===== src/rtl/rb_line_ctrl.sv =====
// Row-buffer sequencer: writes raster lines into rotating line BRAMs and issues shared-address
// reads of the stored lines once KERNEL-1 lines are buffered. Optional err output under RB_ERR_EN.
module rb_line_ctrl #(
    parameter int BRAMS       = 4,
    parameter int SEL_W       = 2,
    parameter int ADDR_W      = 9,
    parameter int DATA_W      = 32,
    parameter int LINE_WORDS  = 512,
    parameter int FRAME_LINES = 480,
    parameter int KERNEL      = 3
) (
    input  logic              clk,
    input  logic              rst_n,
    input  logic              start,
    input  logic              s_valid,
    output logic              s_ready,
    input  logic [DATA_W-1:0] s_data,
    output logic              bram_w_en,
    output logic [SEL_W-1:0]  bram_w_sel,
    output logic [ADDR_W-1:0] bram_w_addr,
    output logic [DATA_W-1:0] bram_w_data,
    output logic              bram_r_en,
    output logic [ADDR_W-1:0] bram_r_addr,
    output logic              win_valid,
    output logic [DATA_W-1:0] win_live,
    output logic [SEL_W-1:0]  win_top_sel,
    output logic              busy,
    output logic              frame_done
`ifdef RB_ERR_EN
    ,
    output logic              err
`endif
);

    localparam int LINE_W = (FRAME_LINES > 2) ? $clog2(FRAME_LINES) : 1;
    localparam int OFF    = KERNEL - 1;

    typedef enum logic [1:0] {IDLE, FILL, STREAM, DONE} state_t;

    state_t              state_reg, state_next;
    logic [ADDR_W-1:0]   col_reg, col_next;
    logic [LINE_W-1:0]   line_reg, line_next;
    logic [SEL_W-1:0]    w_sel_reg, w_sel_next;
    logic                win_valid_reg;
    logic [DATA_W-1:0]   win_live_reg;
    logic [SEL_W-1:0]    win_top_sel_reg;
    logic [SEL_W-1:0]    top_sel_next;
    logic                accept;
    logic                last_col;

    assign busy        = (state_reg == FILL) || (state_reg == STREAM);
    assign s_ready     = busy;
    assign frame_done  = (state_reg == DONE);
    assign accept      = s_valid && busy;
    assign last_col    = (col_reg == ADDR_W'(LINE_WORDS - 1));

    assign bram_w_en   = accept;
    assign bram_w_sel  = w_sel_reg;
    assign bram_w_addr = col_reg;
    assign bram_w_data = s_data;
    // Read shares the write column; the line being written is never one being read.
    assign bram_r_en   = accept && (state_reg == STREAM);
    assign bram_r_addr = col_reg;

    assign win_valid   = win_valid_reg;
    assign win_live    = win_live_reg;
    assign win_top_sel = win_top_sel_reg;

    // Oldest window line sits KERNEL-1 BRAMs behind the one being written, modulo BRAMS.
    always_comb begin
        if (int'(w_sel_reg) >= OFF)
            top_sel_next = SEL_W'(int'(w_sel_reg) - OFF);
        else
            top_sel_next = SEL_W'(int'(w_sel_reg) + BRAMS - OFF);
    end

    always_comb begin
        state_next = state_reg;
        col_next   = col_reg;
        line_next  = line_reg;
        w_sel_next = w_sel_reg;
        case (state_reg)
            IDLE: begin
                if (start) begin
                    state_next = FILL;
                    col_next   = '0;
                    line_next  = '0;
                    w_sel_next = '0;
                end
            end
            FILL, STREAM: begin
                if (accept) begin
                    if (last_col) begin
                        col_next   = '0;
                        line_next  = line_reg + 1'b1;
                        w_sel_next = (w_sel_reg == SEL_W'(BRAMS - 1)) ? '0 : w_sel_reg + 1'b1;
                        if (state_reg == FILL && line_reg == LINE_W'(KERNEL - 2))
                            state_next = STREAM;
                        if (state_reg == STREAM && line_reg == LINE_W'(FRAME_LINES - 1))
                            state_next = DONE;
                    end else begin
                        col_next = col_reg + 1'b1;
                    end
                end
            end
            DONE: begin
                state_next = IDLE;
                col_next   = '0;
                line_next  = '0;
                w_sel_next = '0;
            end
            default: state_next = IDLE;
        endcase
    end

    always_ff @(posedge clk or negedge rst_n) begin
        if (!rst_n) begin
            state_reg <= IDLE;
            col_reg   <= '0;
            line_reg  <= '0;
            w_sel_reg <= '0;
        end else begin
            state_reg <= state_next;
            col_reg   <= col_next;
            line_reg  <= line_next;
            w_sel_reg <= w_sel_next;
        end
    end

    always_ff @(posedge clk or negedge rst_n) begin
        if (!rst_n) begin
            win_valid_reg   <= 1'b0;
            win_live_reg    <= '0;
            win_top_sel_reg <= '0;
        end else begin
            win_valid_reg <= bram_r_en;
            if (bram_r_en) begin
                win_live_reg    <= s_data;
                win_top_sel_reg <= top_sel_next;
            end
        end
    end

`ifdef RB_ERR_EN
    always_ff @(posedge clk or negedge rst_n) begin
        if (!rst_n)
            err <= 1'b0;
        else if (state_reg == IDLE && start)
            err <= 1'b0;
        else if ((start && busy) || (s_valid && state_reg == IDLE))
            err <= 1'b1;
    end
`endif

endmodule

===== config.mk =====
export PLATFORM = ihp-sg13g2
export DESIGN_NAME = rb_line_ctrl
export DESIGN_NICKNAME = d
export VERILOG_FILES = /design/src/rtl/rb_line_ctrl.sv
export SDC_FILE = /design/constraint.sdc
export NUM_CORES = 1
export LEC_CHECK = 0
export ABC_AREA = 0
export BUFFER_PORTS_ARGS = -buffer_cell sg13g2_buf_2
export CAP_MARGIN = 25
export CORE_ASPECT_RATIO = 1.4
export CORE_MARGIN = 17
export CORE_UTILIZATION = 49
export DETAILED_ROUTE_END_ITERATION = 8
export GPL_ROUTABILITY_DRIVEN = 1
export PLACE_DENSITY = 0.82
export SLEW_MARGIN = 10
export SYNTH_ARGS = -nofsm -noshare
export SYNTH_HDL_FRONTEND = slang
export SYNTH_SLANG_ARGS = --single-unit

===== constraint.sdc =====
create_clock -name clk -period 1.41 [get_ports clk]
set_clock_uncertainty 0.05 [all_clocks]
set_input_delay 0 -clock clk [delete_from_list [all_inputs] [get_ports clk]]
set_output_delay 0 -clock clk [all_outputs]
set_load 0.01 [all_outputs]

===== ihp-sg13g2_excerpts/config.mk =====
# Excerpt of ihp-sg13g2/config.mk
# The design's config.mk overrides what is set with ?=.
export DONT_USE_CELLS += \
sg13g2_lgcp_1 \
sg13g2_sighold \
sg13g2_slgcp_1 \
sg13g2_dfrbp_2
export CORE_MARGIN ?= 17.5
export PLACE_DENSITY ?= 0.65
export MIN_ROUTING_LAYER    ?= Metal2
export MAX_ROUTING_LAYER    ?= Metal5

===== ihp-sg13g2_excerpts/tech.lef =====
# Excerpt of ihp-sg13g2/lef/sg13g2_tech.lef
LAYER Metal1
  TYPE ROUTING ;
  DIRECTION HORIZONTAL ;
  PITCH 0.42 ;
  WIDTH 0.16 ;
END Metal1
LAYER Metal2
  TYPE ROUTING ;
  DIRECTION VERTICAL ;
  PITCH 0.48 ;
  WIDTH 0.20 ;
END Metal2
LAYER Metal3
  TYPE ROUTING ;
  DIRECTION HORIZONTAL ;
  PITCH 0.42 ;
  WIDTH 0.20 ;
END Metal3
LAYER Metal4
  TYPE ROUTING ;
  DIRECTION VERTICAL ;
  PITCH 0.48 ;
  WIDTH 0.20 ;
END Metal4
LAYER Metal5
  TYPE ROUTING ;
  DIRECTION HORIZONTAL ;
  PITCH 0.42 ;
  WIDTH 0.20 ;
END Metal5
# Excerpt of ihp-sg13g2/lef/sg13g2_stdcell.lef
SITE CoreSite
  CLASS CORE ;
  SIZE 0.48 BY 3.78 ;
END CoreSite

===== ihp-sg13g2_excerpts/setRC.tcl =====
# Excerpt of ihp-sg13g2/setRC.tcl
# kohm/um and pF/um, for estimates until the routed wires are extracted.
set_layer_rc -layer Metal2 -resistance 2.53519E-03 -capacitance 1.69121E-04
set_layer_rc -layer Metal3 -resistance 1.54329E-03 -capacitance 1.82832E-04
set_layer_rc -layer Metal4 -resistance 6.31424E-04 -capacitance 1.66454E-04
set_layer_rc -layer Metal5 -resistance 6.84051E-04 -capacitance 8.57431E-05
set_wire_rc -signal -resistance 2.07259E-03 -capacitance 1.73072E-04
set_wire_rc -clock -resistance 2.48603E-03 -capacitance 1.44812E-04

===== ihp-sg13g2_excerpts/cells.lib =====
/* Excerpt of the cell library that the flow read, with its values unchanged. It holds, for a
   selection of cell families, the type with the most instances after synthesis of run 1. It also
   covers part of the worst setup path after synthesis of run 1. Some of that path's arcs have their
   delay table, in full. The other tables are samples, cut to their first index points. Other cells,
   attributes and tables are omitted. */
/* ihp-sg13g2/lib/sg13g2_stdcell_typ_1p20V_25C.lib */
library (sg13g2_stdcell_typ_1p20V_25C) {
  delay_model : table_lookup;
  capacitive_load_unit (1,pf);
  leakage_power_unit : "1pW";
  time_unit : "1ns";
  voltage_unit : "1V";
  nom_temperature : 25;
  nom_voltage : 1.2;
  operating_conditions (sg13g2_stdcell_typ_1p20V_25C) {
    process : 1;
    temperature : 25;
    voltage : 1.2;
  }
  lu_table_template (TIMING_DELAY_7x7ds1) {
    variable_1 : input_net_transition;
    variable_2 : total_output_net_capacitance;
  }
  power_lut_template (passive_POWER_7x1ds1) {
    variable_1 : input_transition_time;
  }
  cell (sg13g2_buf_1) {
    area : 7.2576;
    cell_leakage_power : 110.317;
    pin (X) {
      direction : "output";
      function : "A";
    }
    pin (A) {
      direction : "input";
      capacitance : 0.00226339;
      rise_capacitance : 0.00229273;
      fall_capacitance : 0.00223405;
    }
  }
  cell (sg13g2_buf_8) {
    area : 23.5872;
    pin (X) {
      direction : "output";
      function : "A";
      timing () {
        related_pin : "A";
        timing_sense : positive_unate;
        timing_type : combinational;
        cell_fall (TIMING_DELAY_7x7ds1) {
          index_1 ("0.0186, 0.0966, 0.174, 0.3294, 0.6408, 1.263, 2.5074");
          index_2 ("0.001, 0.1872, 0.312, 0.5184, 0.864, 1.44, 2.4");
          values ( \
            "0.0630408, 0.128584, 0.164302, 0.222447, 0.319423, 0.480942, 0.749679", \
            "0.100198, 0.166951, 0.202729, 0.260967, 0.357986, 0.519298, 0.787991", \
            "0.124937, 0.193854, 0.229647, 0.287936, 0.384826, 0.546217, 0.814808", \
            "0.160674, 0.234479, 0.270332, 0.328381, 0.425315, 0.58644, 0.855168", \
            "0.209615, 0.292884, 0.329405, 0.386781, 0.483137, 0.643491, 0.912004", \
            "0.270826, 0.368124, 0.405768, 0.465241, 0.5607, 0.720198, 0.98756", \
            "0.347584, 0.465706, 0.509064, 0.569767, 0.666411, 0.82741, 1.09411" \
          );
        }
      }
    }
    pin (A) {
      direction : "input";
      capacitance : 0.00856578;
      rise_capacitance : 0.00870885;
      fall_capacitance : 0.00842272;
    }
  }
  cell (sg13g2_dfrbpq_1) {
    area : 48.9888;
    cell_leakage_power : 510.516;
    pin (Q) {
      direction : "output";
      function : "IQ";
    }
    pin (CLK) {
      direction : "input";
      capacitance : 0.00276968;
      rise_capacitance : 0.00296935;
      fall_capacitance : 0.00253673;
      internal_power () {
        rise_power (passive_POWER_7x1ds1) {
          index_1 ("0.0186, 0.0966, 0.174");
          values ( \
            "0.0110468, 0.0106605, 0.0106869" \
          );
        }
      }
    }
    pin (D) {
      direction : "input";
      capacitance : 0.00141962;
      rise_capacitance : 0.00140953;
      fall_capacitance : 0.00142972;
    }
    pin (RESET_B) {
      direction : "input";
      capacitance : 0.00508666;
      rise_capacitance : 0.00509659;
      fall_capacitance : 0.00507838;
    }
    ff (IQ,IQN) {
      clear : "RESET_B'";
      clocked_on : "CLK";
      next_state : "D";
    }
  }
  cell (sg13g2_mux2_1) {
    area : 18.144;
    cell_leakage_power : 246.339;
    pin (X) {
      direction : "output";
      function : "(!S*A0)+(S*A1)";
    }
    pin (A0) {
      direction : "input";
      capacitance : 0.00278055;
      rise_capacitance : 0.00282301;
      fall_capacitance : 0.00273808;
    }
    pin (A1) {
      direction : "input";
      capacitance : 0.00288461;
      rise_capacitance : 0.0029269;
      fall_capacitance : 0.00284232;
    }
    pin (S) {
      direction : "input";
      capacitance : 0.00505031;
      rise_capacitance : 0.00509659;
      fall_capacitance : 0.00500403;
    }
  }
  cell (sg13g2_nand2_1) {
    area : 7.2576;
    cell_leakage_power : 81.2456;
    pin (Y) {
      direction : "output";
      function : "!(A*B)";
    }
    pin (A) {
      direction : "input";
      capacitance : 0.00288593;
      rise_capacitance : 0.00292764;
      fall_capacitance : 0.00284422;
    }
    pin (B) {
      direction : "input";
      capacitance : 0.00297812;
      rise_capacitance : 0.00309603;
      fall_capacitance : 0.0028602;
    }
  }
  cell (sg13g2_nor3_2) {
    area : 16.3296;
    pin (Y) {
      direction : "output";
      function : "!(A+B+C)";
      timing () {
        related_pin : "C";
        timing_sense : negative_unate;
        timing_type : combinational;
        cell_rise (TIMING_DELAY_7x7ds1) {
          index_1 ("0.0186, 0.0966, 0.174, 0.3294, 0.6408, 1.263, 2.5074");
          index_2 ("0.001, 0.0468, 0.078, 0.1296, 0.216, 0.36, 0.6");
          values ( \
            "0.0462979, 0.253526, 0.390759, 0.617562, 0.997037, 1.62928, 2.68308", \
            "0.0695274, 0.282839, 0.420789, 0.648393, 1.02916, 1.66096, 2.71514", \
            "0.0837911, 0.313448, 0.451341, 0.678827, 1.05892, 1.69223, 2.74592", \
            "0.103388, 0.372808, 0.514885, 0.74282, 1.1224, 1.75539, 2.80949", \
            "0.131708, 0.469908, 0.631673, 0.872589, 1.25616, 1.88833, 2.94145", \
            "0.171893, 0.606864, 0.806901, 1.08925, 1.50625, 2.1514, 3.20189", \
            "0.229713, 0.794729, 1.05377, 1.40776, 1.91268, 2.63493, 3.73142" \
          );
        }
      }
    }
    pin (A) {
      direction : "input";
      capacitance : 0.00575969;
      rise_capacitance : 0.00569391;
      fall_capacitance : 0.00582547;
    }
    pin (B) {
      direction : "input";
      capacitance : 0.0057518;
      rise_capacitance : 0.00575015;
      fall_capacitance : 0.00575344;
    }
    pin (C) {
      direction : "input";
      capacitance : 0.00557185;
      rise_capacitance : 0.00574315;
      fall_capacitance : 0.00540054;
    }
  }
  cell (sg13g2_o21ai_1) {
    area : 9.072;
    cell_leakage_power : 126.64;
    pin (Y) {
      direction : "output";
      function : "!((A1+A2)*B1)";
    }
    pin (A1) {
      direction : "input";
      capacitance : 0.00337155;
      rise_capacitance : 0.00346418;
      fall_capacitance : 0.00327892;
    }
    pin (A2) {
      direction : "input";
      capacitance : 0.0033406;
      rise_capacitance : 0.00352754;
      fall_capacitance : 0.00315366;
    }
    pin (B1) {
      direction : "input";
      capacitance : 0.00320963;
      rise_capacitance : 0.00329962;
      fall_capacitance : 0.00311964;
    }
  }
}

# Cells and area after synthesis of run 1, for the excerpt's cell types
synth_cells_by_type:
  columns: ["cell_type", "count", "total_area_um2"]
  rows:
  - ["dfrbpq_1", 57, 2792.4]
  - ["buf_1", 44, 319.3]
  - ["mux2_1", 36, 653.2]
  - ["o21ai_1", 25, 226.8]
  - ["nand2_1", 13, 94.3]
  - ["buf_8", 3, 70.8]
  - ["nor3_2", 1, 16.3]
  - ["other types (23)", 79, 783.8]
  - ["all cells", 258, 4956.9]

# Worst setup path after synthesis of run 1, arc by arc
# Ideal clock, no wire load.
synth_path_start:
  path_kind: "register -> register"
  launch_clock_arrival_ns: 0.0000
synth_arcs:
  columns: ["cell_type", "pins", "edges", "in_slew_ns", "fanout", "output_load_pF", "cell_delay_ns"]
  rows:
  - ["dfrbpq_1", "CLK to Q", "rise to rise", 0.0000, 8, 0.0329, 0.2388]
  - ["nand4_1", "B to Y", "rise to fall", 0.1411, 2, 0.0109, 0.1918]
  - ["nor3_2", "C to Y", "fall to rise", 0.1664, 3, 0.0121, 0.1378]
  - ["a21oi_2", "A2 to Y", "rise to fall", 0.1305, 6, 0.0230, 0.1308]
  - ["buf_8", "A to X", "fall to fall", 0.0944, 10, 0.0326, 0.1105]
  - ["o21ai_1", "A1 to Y", "fall to rise", 0.0301, 1, 0.0033, 0.0872]
  - ["o21ai_1", "B1 to Y", "rise to fall", 0.0745, 1, 0.0014, 0.0475]
synth_path_end:
  arrival_ns: 0.9443
  required_ns: 1.2362
  slack_ns: 0.2919

==> flow_summary.ini, run 1 <==
[floorplan]
tap_cells = 0
design.die.area_um2 = 18200
core_um2 = 9580
die_x_um = 119
initial_utilization = 0.517
ios = 128
die_h_um = 153
row_count = 30

[detailed_routing]
wl_mm = 13.5
metal3_length_mm = 5.66
top_layer = Metal5
wl_metal2_mm = 7.25
drc = 0
drtIter0Drc = 263
ant_nets = 0
via_count = 2573
viasPerCell = 6.13
post_drt_wl_per_cell_um = 32.1
drt-pass1-iter-count = 4
wl_metal4_um = 542

[job]
max_cap_viol_count = 0

[global_routing]
first_global_vias = 2468
grt_pass1_wl_mm = 19.7
antenna_found_initial = 0
globalRouteOverflowTotal = 0
grt_max_degree = 17
track_usage = 0.101

[clocking]
clock_path_buffers = 2
htree_levels = 4
cts_buffers = 17
clkSinkCount = 57
clk_latency_ps = 330
cts_tree = done
clk_pin_slew_ps = 30
cts_root_buf = buf_4

[critical_path]
critPathTopFamily = buffers and inverters
end_kind = register
cp.arrival_ps = 1510
crit_path_max_incr_delay_ps = 390
critPathKind = register to register
cp-start-kind = register
slowest_stage = dlygate4sd3_1
path_buf_inv = 4
reg2reg_to = bram_r_addr[1]
r2r-start = state_reg[1]
cp_data_required_time_ps = 1570
critical_path_peak_fanout = 6
cp_cell_sequence = buf_8 -> xnor2_1 -> buf_2 -> buf_1 -> o21ai_1 -> dlygate4sd3_1
reg2reg_slack_ps = 50
r2r_cells = 6
critical_path_depth = 6

[timing]
drv_fanout = 1
max_slew_margin = 0.896
fmax_mhz = 737
post-route-period-util = 0.963
drv_slew = 0
finalSetupViolCount = 0
final.min_clock_period_ps = 1360
worst_pin_slew_ps = 262
hold_viol_final = 0

[yosys]
synth_flop_cell = dfrbpq_1
synth_top_area_cell = dfrbpq_1
ys_top_cells_by_count = dfrbpq_1 (57), buf_1 (44), mux2_1 (36), o21ai_1 (25)
seq_area_frac_synth = 0.563
synth_cell_types = 30
yosysMostFrequentCell = dfrbpq_1
syn_area_um2 = 4960
syn-num-nets = 294
syn_area_per_cell_um2 = 19.2
synthCells = 258
synth.area.top_cells = dfrbpq_1 (56%), mux2_1 (13%), buf_1 (6.4%), o21ai_1 (4.6%), nand2_1 (1.9%)
synth_top_area_share = 0.563
ys.warnings.count = 1
synth_seq_cells = 57

[placed_design]
io_buffers = 127
dp_hpwl_mm = 8.36
placedInstanceArea_um2 = 5850
place.gp.congestion = 0.468

[power]
power.share.sequential = 0.543
leakagePower_nw = 244
swShare = 0.204
clkPwrFrac = 0.303
power.total_mw = 4.51
cellPowerDensity_nw_per_um2 = 654
combinationalPowerShare = 0.154
p_sw_uw = 921
ir_drop_mv = 4.54
internal_power_mw = 3.59

[cells_and_area]
largest_reg_flops = 32
area.sequential_um2 = 2790
fin_area_um2 = 6900
antenna_cells = 0
drive_gt1_frac = 0.362
multi_input_area_um2 = 1670
fill_cells = 348
area_growth_pct = 39.2
fin_nets = 451

[hold_path]
hp-start = s_data[16]
hold_path.class = input port to register
hold_depth = 3
holdPathEnd = win_live[16]

[status]
violations = fanout limit
status = finished, violations left
## power groups by stage
stage | Clock (mW) | Sequential [mW] | Combinational, mW
2_1_floorplan | 0 | 2.50 | 0.233
3_3_place_gp | 0 | 2.45 | 0.580
3_5_place_dp | 0 | 2.46 | 0.590
4_1_cts | 1.35 | 2.44 | 0.675
5_1_grt | 1.46 | 2.46 | 0.745
6_report | 1.37 | 2.45 | 0.695
## cells in the final DEF, fill, tap and decap left out
| master | synthesis | final |
|---|---|---|
| xnor2_1 | 1 | 1 |
| and4_1 | 2 | 2 |
| inv_1 | 6 | 13 |
| a21oi_2 | 1 | 1 |
| and2_1 | 4 | 4 |
| buf_4 | 1 | 1 |
| and3_2 | 1 | 1 |
| or4_1 | 1 | 1 |
| buf_8 | 3 | 17 |
| mux2_1 | 36 | 36 |
| nand4_1 | 8 | 8 |
| nor2_2 | 2 | 2 |
| nand2b_1 | 2 | 2 |
| buf_1 | 44 | 26 |
| xor2_1 | 6 | 6 |
| a21o_1 | 2 | 2 |
| nand2_1 | 13 | 13 |
| and3_1 | 2 | 2 |
| nand3b_1 | 2 | 2 |
| o21ai_1 | 25 | 25 |
| nor3_2 | 1 | 1 |
| a21oi_1 | 9 | 9 |
| nor2b_1 | 1 | 1 |
| dfrbpq_1 | 57 | 57 |
| nor4_1 | 2 | 2 |
| or2_1 | 1 | 1 |
| nor2_1 | 13 | 13 |
| nor3_1 | 1 | 1 |
| buf_2 | 6 | 129 |
| dlygate4sd3_1 | 0 | 36 |
| nand3_1 | 5 | 5 |
## layer usage
| metal | global-route usage | vias to the layer above |
|---|---|---|
| Metal2 | 0.276 | 1248 |
| Metal5 | 0 | - |
| Metal4 | 0 | 4 |
| Metal3 | 0.144 | 108 |
| Metal1 | - | 1213 |
## layout make-up
cell class | instances | area share
repair buffers | 192 | 0.286
multi-input cells | 141 | 0.243
clock inverters | 7 | 0.00552
inverters | 6 | 0.00473
flip-flops and latches | 57 | 0.405
clock buffers | 17 | 0.0568
## tightest hold or removal path: stages
cell,delay [ps]
dlygate4sd3_1,340
buf_2,70
mux2_1,90
## per-stage QoR
stage | setup slack, ps | TNS [ps] | std cells | hold slack [ps] | util
after floorplan | 292 | 0 | 258 | 16.9 | -
after global placement | 155 | 0 | 359 | 83.5 | 0.611
after detailed placement | 107 | 0 | 359 | 84.6 | 0.611
after CTS | 55.9 | 0 | 420 | 176 | 0.718
after global routing | -6.25 | -6.25 | 420 | 180 | 0.720
final | 52.5 | 0 | 420 | 198 | 0.720
## logic make-up (layout without fill, tap and decap cells)
logic type / after synthesis / in the layout / share of synthesized area
and+or+nand+nor: 61 / 61 / 0.115
buffers and inverters: 60 / 222 / 0.0992
DFF: 57 / 57 / 0.563
AOI/OAI and AO/OA: 37 / 37 / 0.0703
muxes: 36 / 36 / 0.132
xor gates and xnor gates: 7 / 7 / 0.0205
## worst max-delay path by stage
stage / slack, ps / start / end
after floorplan: 290 / bram_r_addr[1] / bram_w_sel[1]
after global placement: 160 / state_reg[1] / bram_w_sel[1]
after detailed placement: 110 / state_reg[1] / line_reg[4]
after CTS: 60 / state_reg[1] / bram_r_addr[1]
after global routing: -6 / state_reg[1] / bram_r_addr[1]
final: 50 / state_reg[1] / bram_r_addr[1]
## timing repair
item / 4_1_cts / 5_1_grt
setup buffers: 1 / 0
hold buffers: 36 / 0
pin swaps: 1 / 0
gates resized for setup: 0 / 3
hold endpoints to repair: 42 / 0
cloned: 0 / 0
endpoints found under the setup margin: 1 / 6
Power figures use the tool's default switching activity.
==> run 2, diff against run 1 <==
==> constraint.sdc (replaced) <==
create_clock -name clk -period 1.41 [get_ports clk]
set_clock_uncertainty 0.05 [all_clocks]
set_input_delay 0.141 -clock clk [delete_from_list [all_inputs] [get_ports clk]]
set_output_delay 0.141 -clock clk [all_outputs]
set_load 0.01 [all_outputs]
==> run 2 against run 1 <==
Net effect:
- the run still ends with fanout limit unresolved
- non-clock buffer count rose by 5
- global-route usage rose by 0.41 points
- die area did not move
- clock-buffer cell count did not move
- first-iteration DRC count rose by 5.3%
- combinational power fell by 2%
- flip-flop and latch count did not move
- largest cell class unchanged
- core utilization rose by 0.49 points
==> flow_summary.ini, run 2 (same netlist as run 1, synthesis figures left out) <==
[global_routing]
track_usage = 0.105
antenna_found_initial = 0
grt_pass1_wl_mm = 20.4
grt_max_degree = 17
first_global_vias = 2505
globalRouteOverflowTotal = 0

[floorplan]
ios = 128
die_x_um = 119
initial_utilization = 0.517
row_count = 30
die_h_um = 153
core_um2 = 9580
tap_cells = 0
design.die.area_um2 = 18200

[power]
cellPowerDensity_nw_per_um2 = 651
power.total_mw = 4.52
leakagePower_nw = 244
ir_drop_mv = 5.54

[placed_design]
place.gp.congestion = 0.467
io_buffers = 127
place_inst = 358
dp_hpwl_mm = 8.69

[clocking]
clk_latency_ps = 330
cts_root_buf = buf_4
htree_levels = 4
clk_pin_slew_ps = 30
clock_path_buffers = 2
clkSinkCount = 57
cts_buffers = 17
cts_tree = done

[cells_and_area]
finalNonFillerCells = 425
antenna_cells = 0
mostFrequentLayoutCell = buf_2
fin_util = 0.725
largest_reg_flops = 32
most-common-layout-cells = buf_2 (131), dfrbpq_1 (56), mux2_1 (36), dlygate4sd3_1 (35), buf_1 (27)
drive_gt1_frac = 0.376
area_growth_pct = 40.1
fin_nets = 456

[critical_path]
cp-start-kind = register
cp.arrival_ps = 1150
cp_cell_sequence = buf_4 -> nand3b_1 -> buf_4 -> buf_4 -> inv_1 -> buf_2
endpoint = bram_r_en
critical_path_peak_fanout = 8
cp_data_required_time_ps = 1220
r2r_cells = 8
critPathKind = register to primary output
cpMostUsedCell = buf_4
crit_start = state_reg[0]
slowest_stage = dfrbpq_1
end_kind = primary output
crit_path_max_incr_delay_ps = 180
r2r-start = state_reg[0]
reg2reg_slack_ps = 110
reg2reg_to = win_live[8]

[timing]
hold_viol_final = 0
drv_fanout = 1
post-route-period-util = 0.949
drv_slew = 0
fmax_mhz = 747
final.min_clock_period_ps = 1340
worst_pin_slew_ps = 266
max_slew_margin = 0.894
timing.hold.ws_ps = 255
finalSetupViolCount = 0

[detailed_routing]
wl_metal2_mm = 7.28
ant_nets = 0
via_count = 2567
drtIter0Drc = 277
metal3_length_mm = 5.69
wl_metal4_um = 860
drt-pass1-iter-count = 4
post_drt_wl_per_cell_um = 32.6
wl_mm = 13.8
drc = 0
viasPerCell = 6.04

[status]
violations = fanout limit
status = finished, violations left

[job]
max_cap_viol_count = 0

[hold_path]
hold_depth = 2
hold_path.class = register to register
-- run 2: cell count changes in the layout (fill, tap and decap cells not counted) --
cell | previous run | this run
dlygate4sd3_1 | 36 | 35
dfrbpq_1 | 57 | 56
buf_4 | 1 | 5
inv_2 | 0 | 1
buf_1 | 26 | 27
buf_8 | 17 | 16
inv_1 | 13 | 12
dfrbpq_2 | 0 | 1
buf_2 | 129 | 131
and3_1 | 2 | 1
and3_2 | 1 | 2
-- run 2: area by class of cell --
class	count	area [um^2]
sequential	57	2790
fill	334	2630
timing repair buffer	197	2010
multi-input combinational	141	1670
clock buffer	17	392
clock inverter	7	38.1
inverter	6	34.5
-- run 2: where the power goes --
part | switching [mW] | internal [mW]
combinational | 0.334 | 0.345
sequential | 0.0875 | 2.36
clock | 0.520 | 0.868
total | 0.942 | 3.58
-- run 2: worst max-delay path, delay by kind of cell (launching register included) --
family	cells	cell delay, ps
buffers and inverters	5	490
flip-flops	1	180
AND/OR/NAND/NOR	1	150
-- run 2: through the flow --
| step | setup slack (ps) | cell area [um^2] | TNS (ps) |
|---|---|---|---|
| after floorplan | 292 | 4960 | 0 |
| after global placement | 158 | 5860 | 0 |
| after detailed placement | 91.4 | 5860 | 0 |
| after CTS | 20.2 | 6900 | 0 |
| after global routing | -1.80 | 6950 | -1.80 |
| final | 72.2 | 6950 | 0 |
-- run 2: worst min-delay path by stage --
stage / startpoint / to / slack, ps
final: win_top_sel[1] / win_top_sel[1] / 260
after global routing: win_top_sel[1] / win_top_sel[1] / 280
after CTS: win_top_sel[1] / win_top_sel[1] / 250
after detailed placement: win_top_sel[1] / win_top_sel[1] / 240
after global placement: win_top_sel[1] / win_top_sel[1] / 220
after floorplan: rst_n / bram_r_addr[0] / 190
-- run 2: metal layers --
metal	track usage	vias up	share of wire
Metal5	0	-	0.00043
Metal4	0.0101	2	0.062
Metal3	0.145	115	0.41
Metal2	0.282	1226	0.53
Metal1	-	1224	-
-- run 2: timing repair --
action | in CTS | in global routing
hold buffers | 35 | 0
pin swaps | 1 | 0
hold endpoints to repair | 37 | 0
gates resized for setup | 4 | 6
setup endpoints to repair | 4 | 16
setup buffers | 4 | 4
==> run 3, diff against run 2 <==
--- a/config.mk
+++ b/config.mk
@@ -11,6 +11,7 @@
 export CORE_ASPECT_RATIO = 1.4
 export CORE_MARGIN = 17
 export CORE_UTILIZATION = 49
+export CTS_BUF_LIST = sg13g2_buf_4 sg13g2_buf_8 sg13g2_buf_16
 export DETAILED_ROUTE_END_ITERATION = 8
 export GPL_ROUTABILITY_DRIVEN = 1
 export PLACE_DENSITY = 0.82
==> run 3 against run 2 <==
Net effect:
- the flow finishes with violations (fanout limit, setup timing)
- core utilization up 5.8 points
- clock-buffer cell count did not move
- sequential share of layout area decreased by 3.0 points
- setup slack worse by 100 ps
- flip-flop and latch count did not move
- maximum frequency fell by 7.0%
- cell count is 3.1% higher
- power rose by 26%
- clock power rose by 77%
- largest cell class unchanged
==> flow_summary.ini, run 3 (same netlist as run 1, synthesis figures left out) <==
[status]
status = finished, violations left
violations = fanout limit, setup timing

[timing]
finalSetupTns_ps = -29.4
setup_ws_ps = -28.6
drv_fanout = 1
hold_viol_final = 0
fmax_mhz = 695
rsz0062_at_grt = yes
post-route-period-util = 1.02
worst_pin_slew_ps = 330
final.min_clock_period_ps = 1440
max_slew_margin = 0.868
finalSetupViolCount = 2
drv_slew = 0

[power]
swShare = 0.211
cellPowerDensity_nw_per_um2 = 758
p_sw_mw = 1.20
ir_drop_mv = 3.77
internal_power_mw = 4.49
leakagePower_nw = 225
power.total_mw = 5.68
combinationalPowerShare = 0.133
clkPwrFrac = 0.433
power.share.sequential = 0.434

[cells_and_area]
fin_area_um2 = 7500
fin_nets = 469
drive_gt1_frac = 0.370
multi_input_area_um2 = 1670
fill_cells = 283
fin_util = 0.783
finalNonFillerCells = 438
area_growth_pct = 51.4
mostFrequentLayoutCell = buf_2
largest_reg_flops = 32
antenna_cells = 0
area.sequential_um2 = 2800
most-common-layout-cells = buf_2 (128), dfrbpq_1 (55), buf_1 (38), mux2_1 (36), dlygate4sd3_1 (36)

[detailed_routing]
drtIter0Drc = 355
post_drt_wl_per_cell_um = 39.9
drc = 0
wl_mm = 17.5
ant_nets = 0
drt-pass1-iter-count = 4
viasPerCell = 6.78
via_count = 2969

[clocking]
clk_pin_slew_ps = 40
cts_buffers = 17
cts_tree = done
clock_path_buffers = 2
cts_root_buf = buf_4
clk_latency_ps = 460
clkSinkCount = 57
htree_levels = 4

[hold_path]
holdPathEnd = win_live[15]
hp-start = s_data[15]
hold_path.class = input port to register
hold_depth = 3

[critical_path]
cp-start-kind = register
reg2reg_slack_ps = -30
cp_cell_sequence = buf_1 -> mux2_1 -> mux2_1 -> buf_1 -> nand4_1 -> xor2_1 -> nor2_1
critical_path_peak_fanout = 6
r2r-start = state_reg[1]
cp_data_required_time_ps = 1690
path_buf_inv = 2
cp.arrival_ps = 1720
reg2reg_to = bram_r_addr[7]
end_kind = register
critPathKind = register to register
crit_path_max_incr_delay_ps = 210
slowest_stage = dfrbpq_2
r2r_cells = 7
critPathTopFamily = multiplexers

[global_routing]
first_global_vias = 2677
grt_pass1_wl_mm = 23.0
grt_max_degree = 17
track_usage = 0.120
grt_use_metal3 = 0.162
grt_use_metal2 = 0.322
metal4_usage = 0.0142
globalRouteOverflowTotal = 0
antenna_found_initial = 0
grt.busiest_layer = Metal2

[placed_design]
place.gp.congestion = 0.467
dp_hpwl_mm = 8.69
place_inst = 358
placedInstanceArea_um2 = 5860
io_buffers = 127

[floorplan]
row_count = 30
ios = 128
core_um2 = 9580
die_x_um = 119
design.die.area_um2 = 18200
tap_cells = 0
initial_utilization = 0.517
die_h_um = 153

[job]
max_cap_viol_count = 0
==> run 3: changes by cell type in the layout (fill, tap and decap cells not counted), moves of 3 or more <==
| cell | delta |
|---|---|
| buf_8 | -12 |
| buf_16 | +17 |
| buf_1 | +11 |
| buf_2 | -3 |
==> run 3: worst max path at each step <==
stage	slack (ps)	startpoint	to	cells past startpoint
floorplan	290	bram_r_addr[1]	bram_w_sel[1]	6
detailed placement	90	state_reg[1]	line_reg[8]	6
CTS	6	state_reg[0]	bram_r_en	6
global route	-130	state_reg[1]	bram_r_addr[7]	7
global placement	160	state_reg[1]	bram_w_sel[1]	6
finish	-30	state_reg[1]	bram_r_addr[7]	7
==> run 3: metrics by stage <==
step | hold WS [ps] | worst slack, ps
finish | 214 | -28.6
global route | 200 | -129
CTS | 193 | 5.65
detailed placement | 238 | 91.4
global placement | 222 | 158
floorplan | 188 | 292
==> run 3: timing repair <==
| action | CTS | global route |
|---|---|---|
| setup buffers | 9 | 14 |
| pin swaps | 1 | 2 |
| hold buffers | 36 | 0 |
| endpoints found under the hold margin | 43 | 0 |
| gates resized for setup | 19 | 2 |
| setup endpoints to repair | 4 | 21 |
==> run 3: power groups by stage <==
stage	logic [mW]	registers (mW)	clock network (mW)
after floorplan	0.233	2.50	0
after global placement	0.572	2.45	0
after detailed placement	0.588	2.46	0
after CTS	0.702	2.44	2.39
after global routing	0.807	2.48	2.55
final	0.754	2.47	2.46
==> run 3: routing by layer <==
| layer | wire length (um) | up-vias |
|---|---|---|
| Metal1 | - | 1247 |
| Metal2 | 8600 | 1498 |
| Metal3 | 6930 | 224 |
| Metal4 | 1940 | 0 |
| Metal5 | 0 | - |
==> run 3: cell type report <==
| type | instances | area share |
|---|---|---|
| flip-flops and latches | 57 | 0.373 |
| repair buffers | 210 | 0.294 |
| multi-input cells | 141 | 0.223 |
| clock buffers | 17 | 0.0987 |
| inverters | 6 | 0.00629 |
| clock inverters | 7 | 0.00508 |
==> run 3: worst min-delay path, delay by kind of cell <==
family                 cells  cell delay (ps)
muxes                      1               90
buffers and inverters      2              430
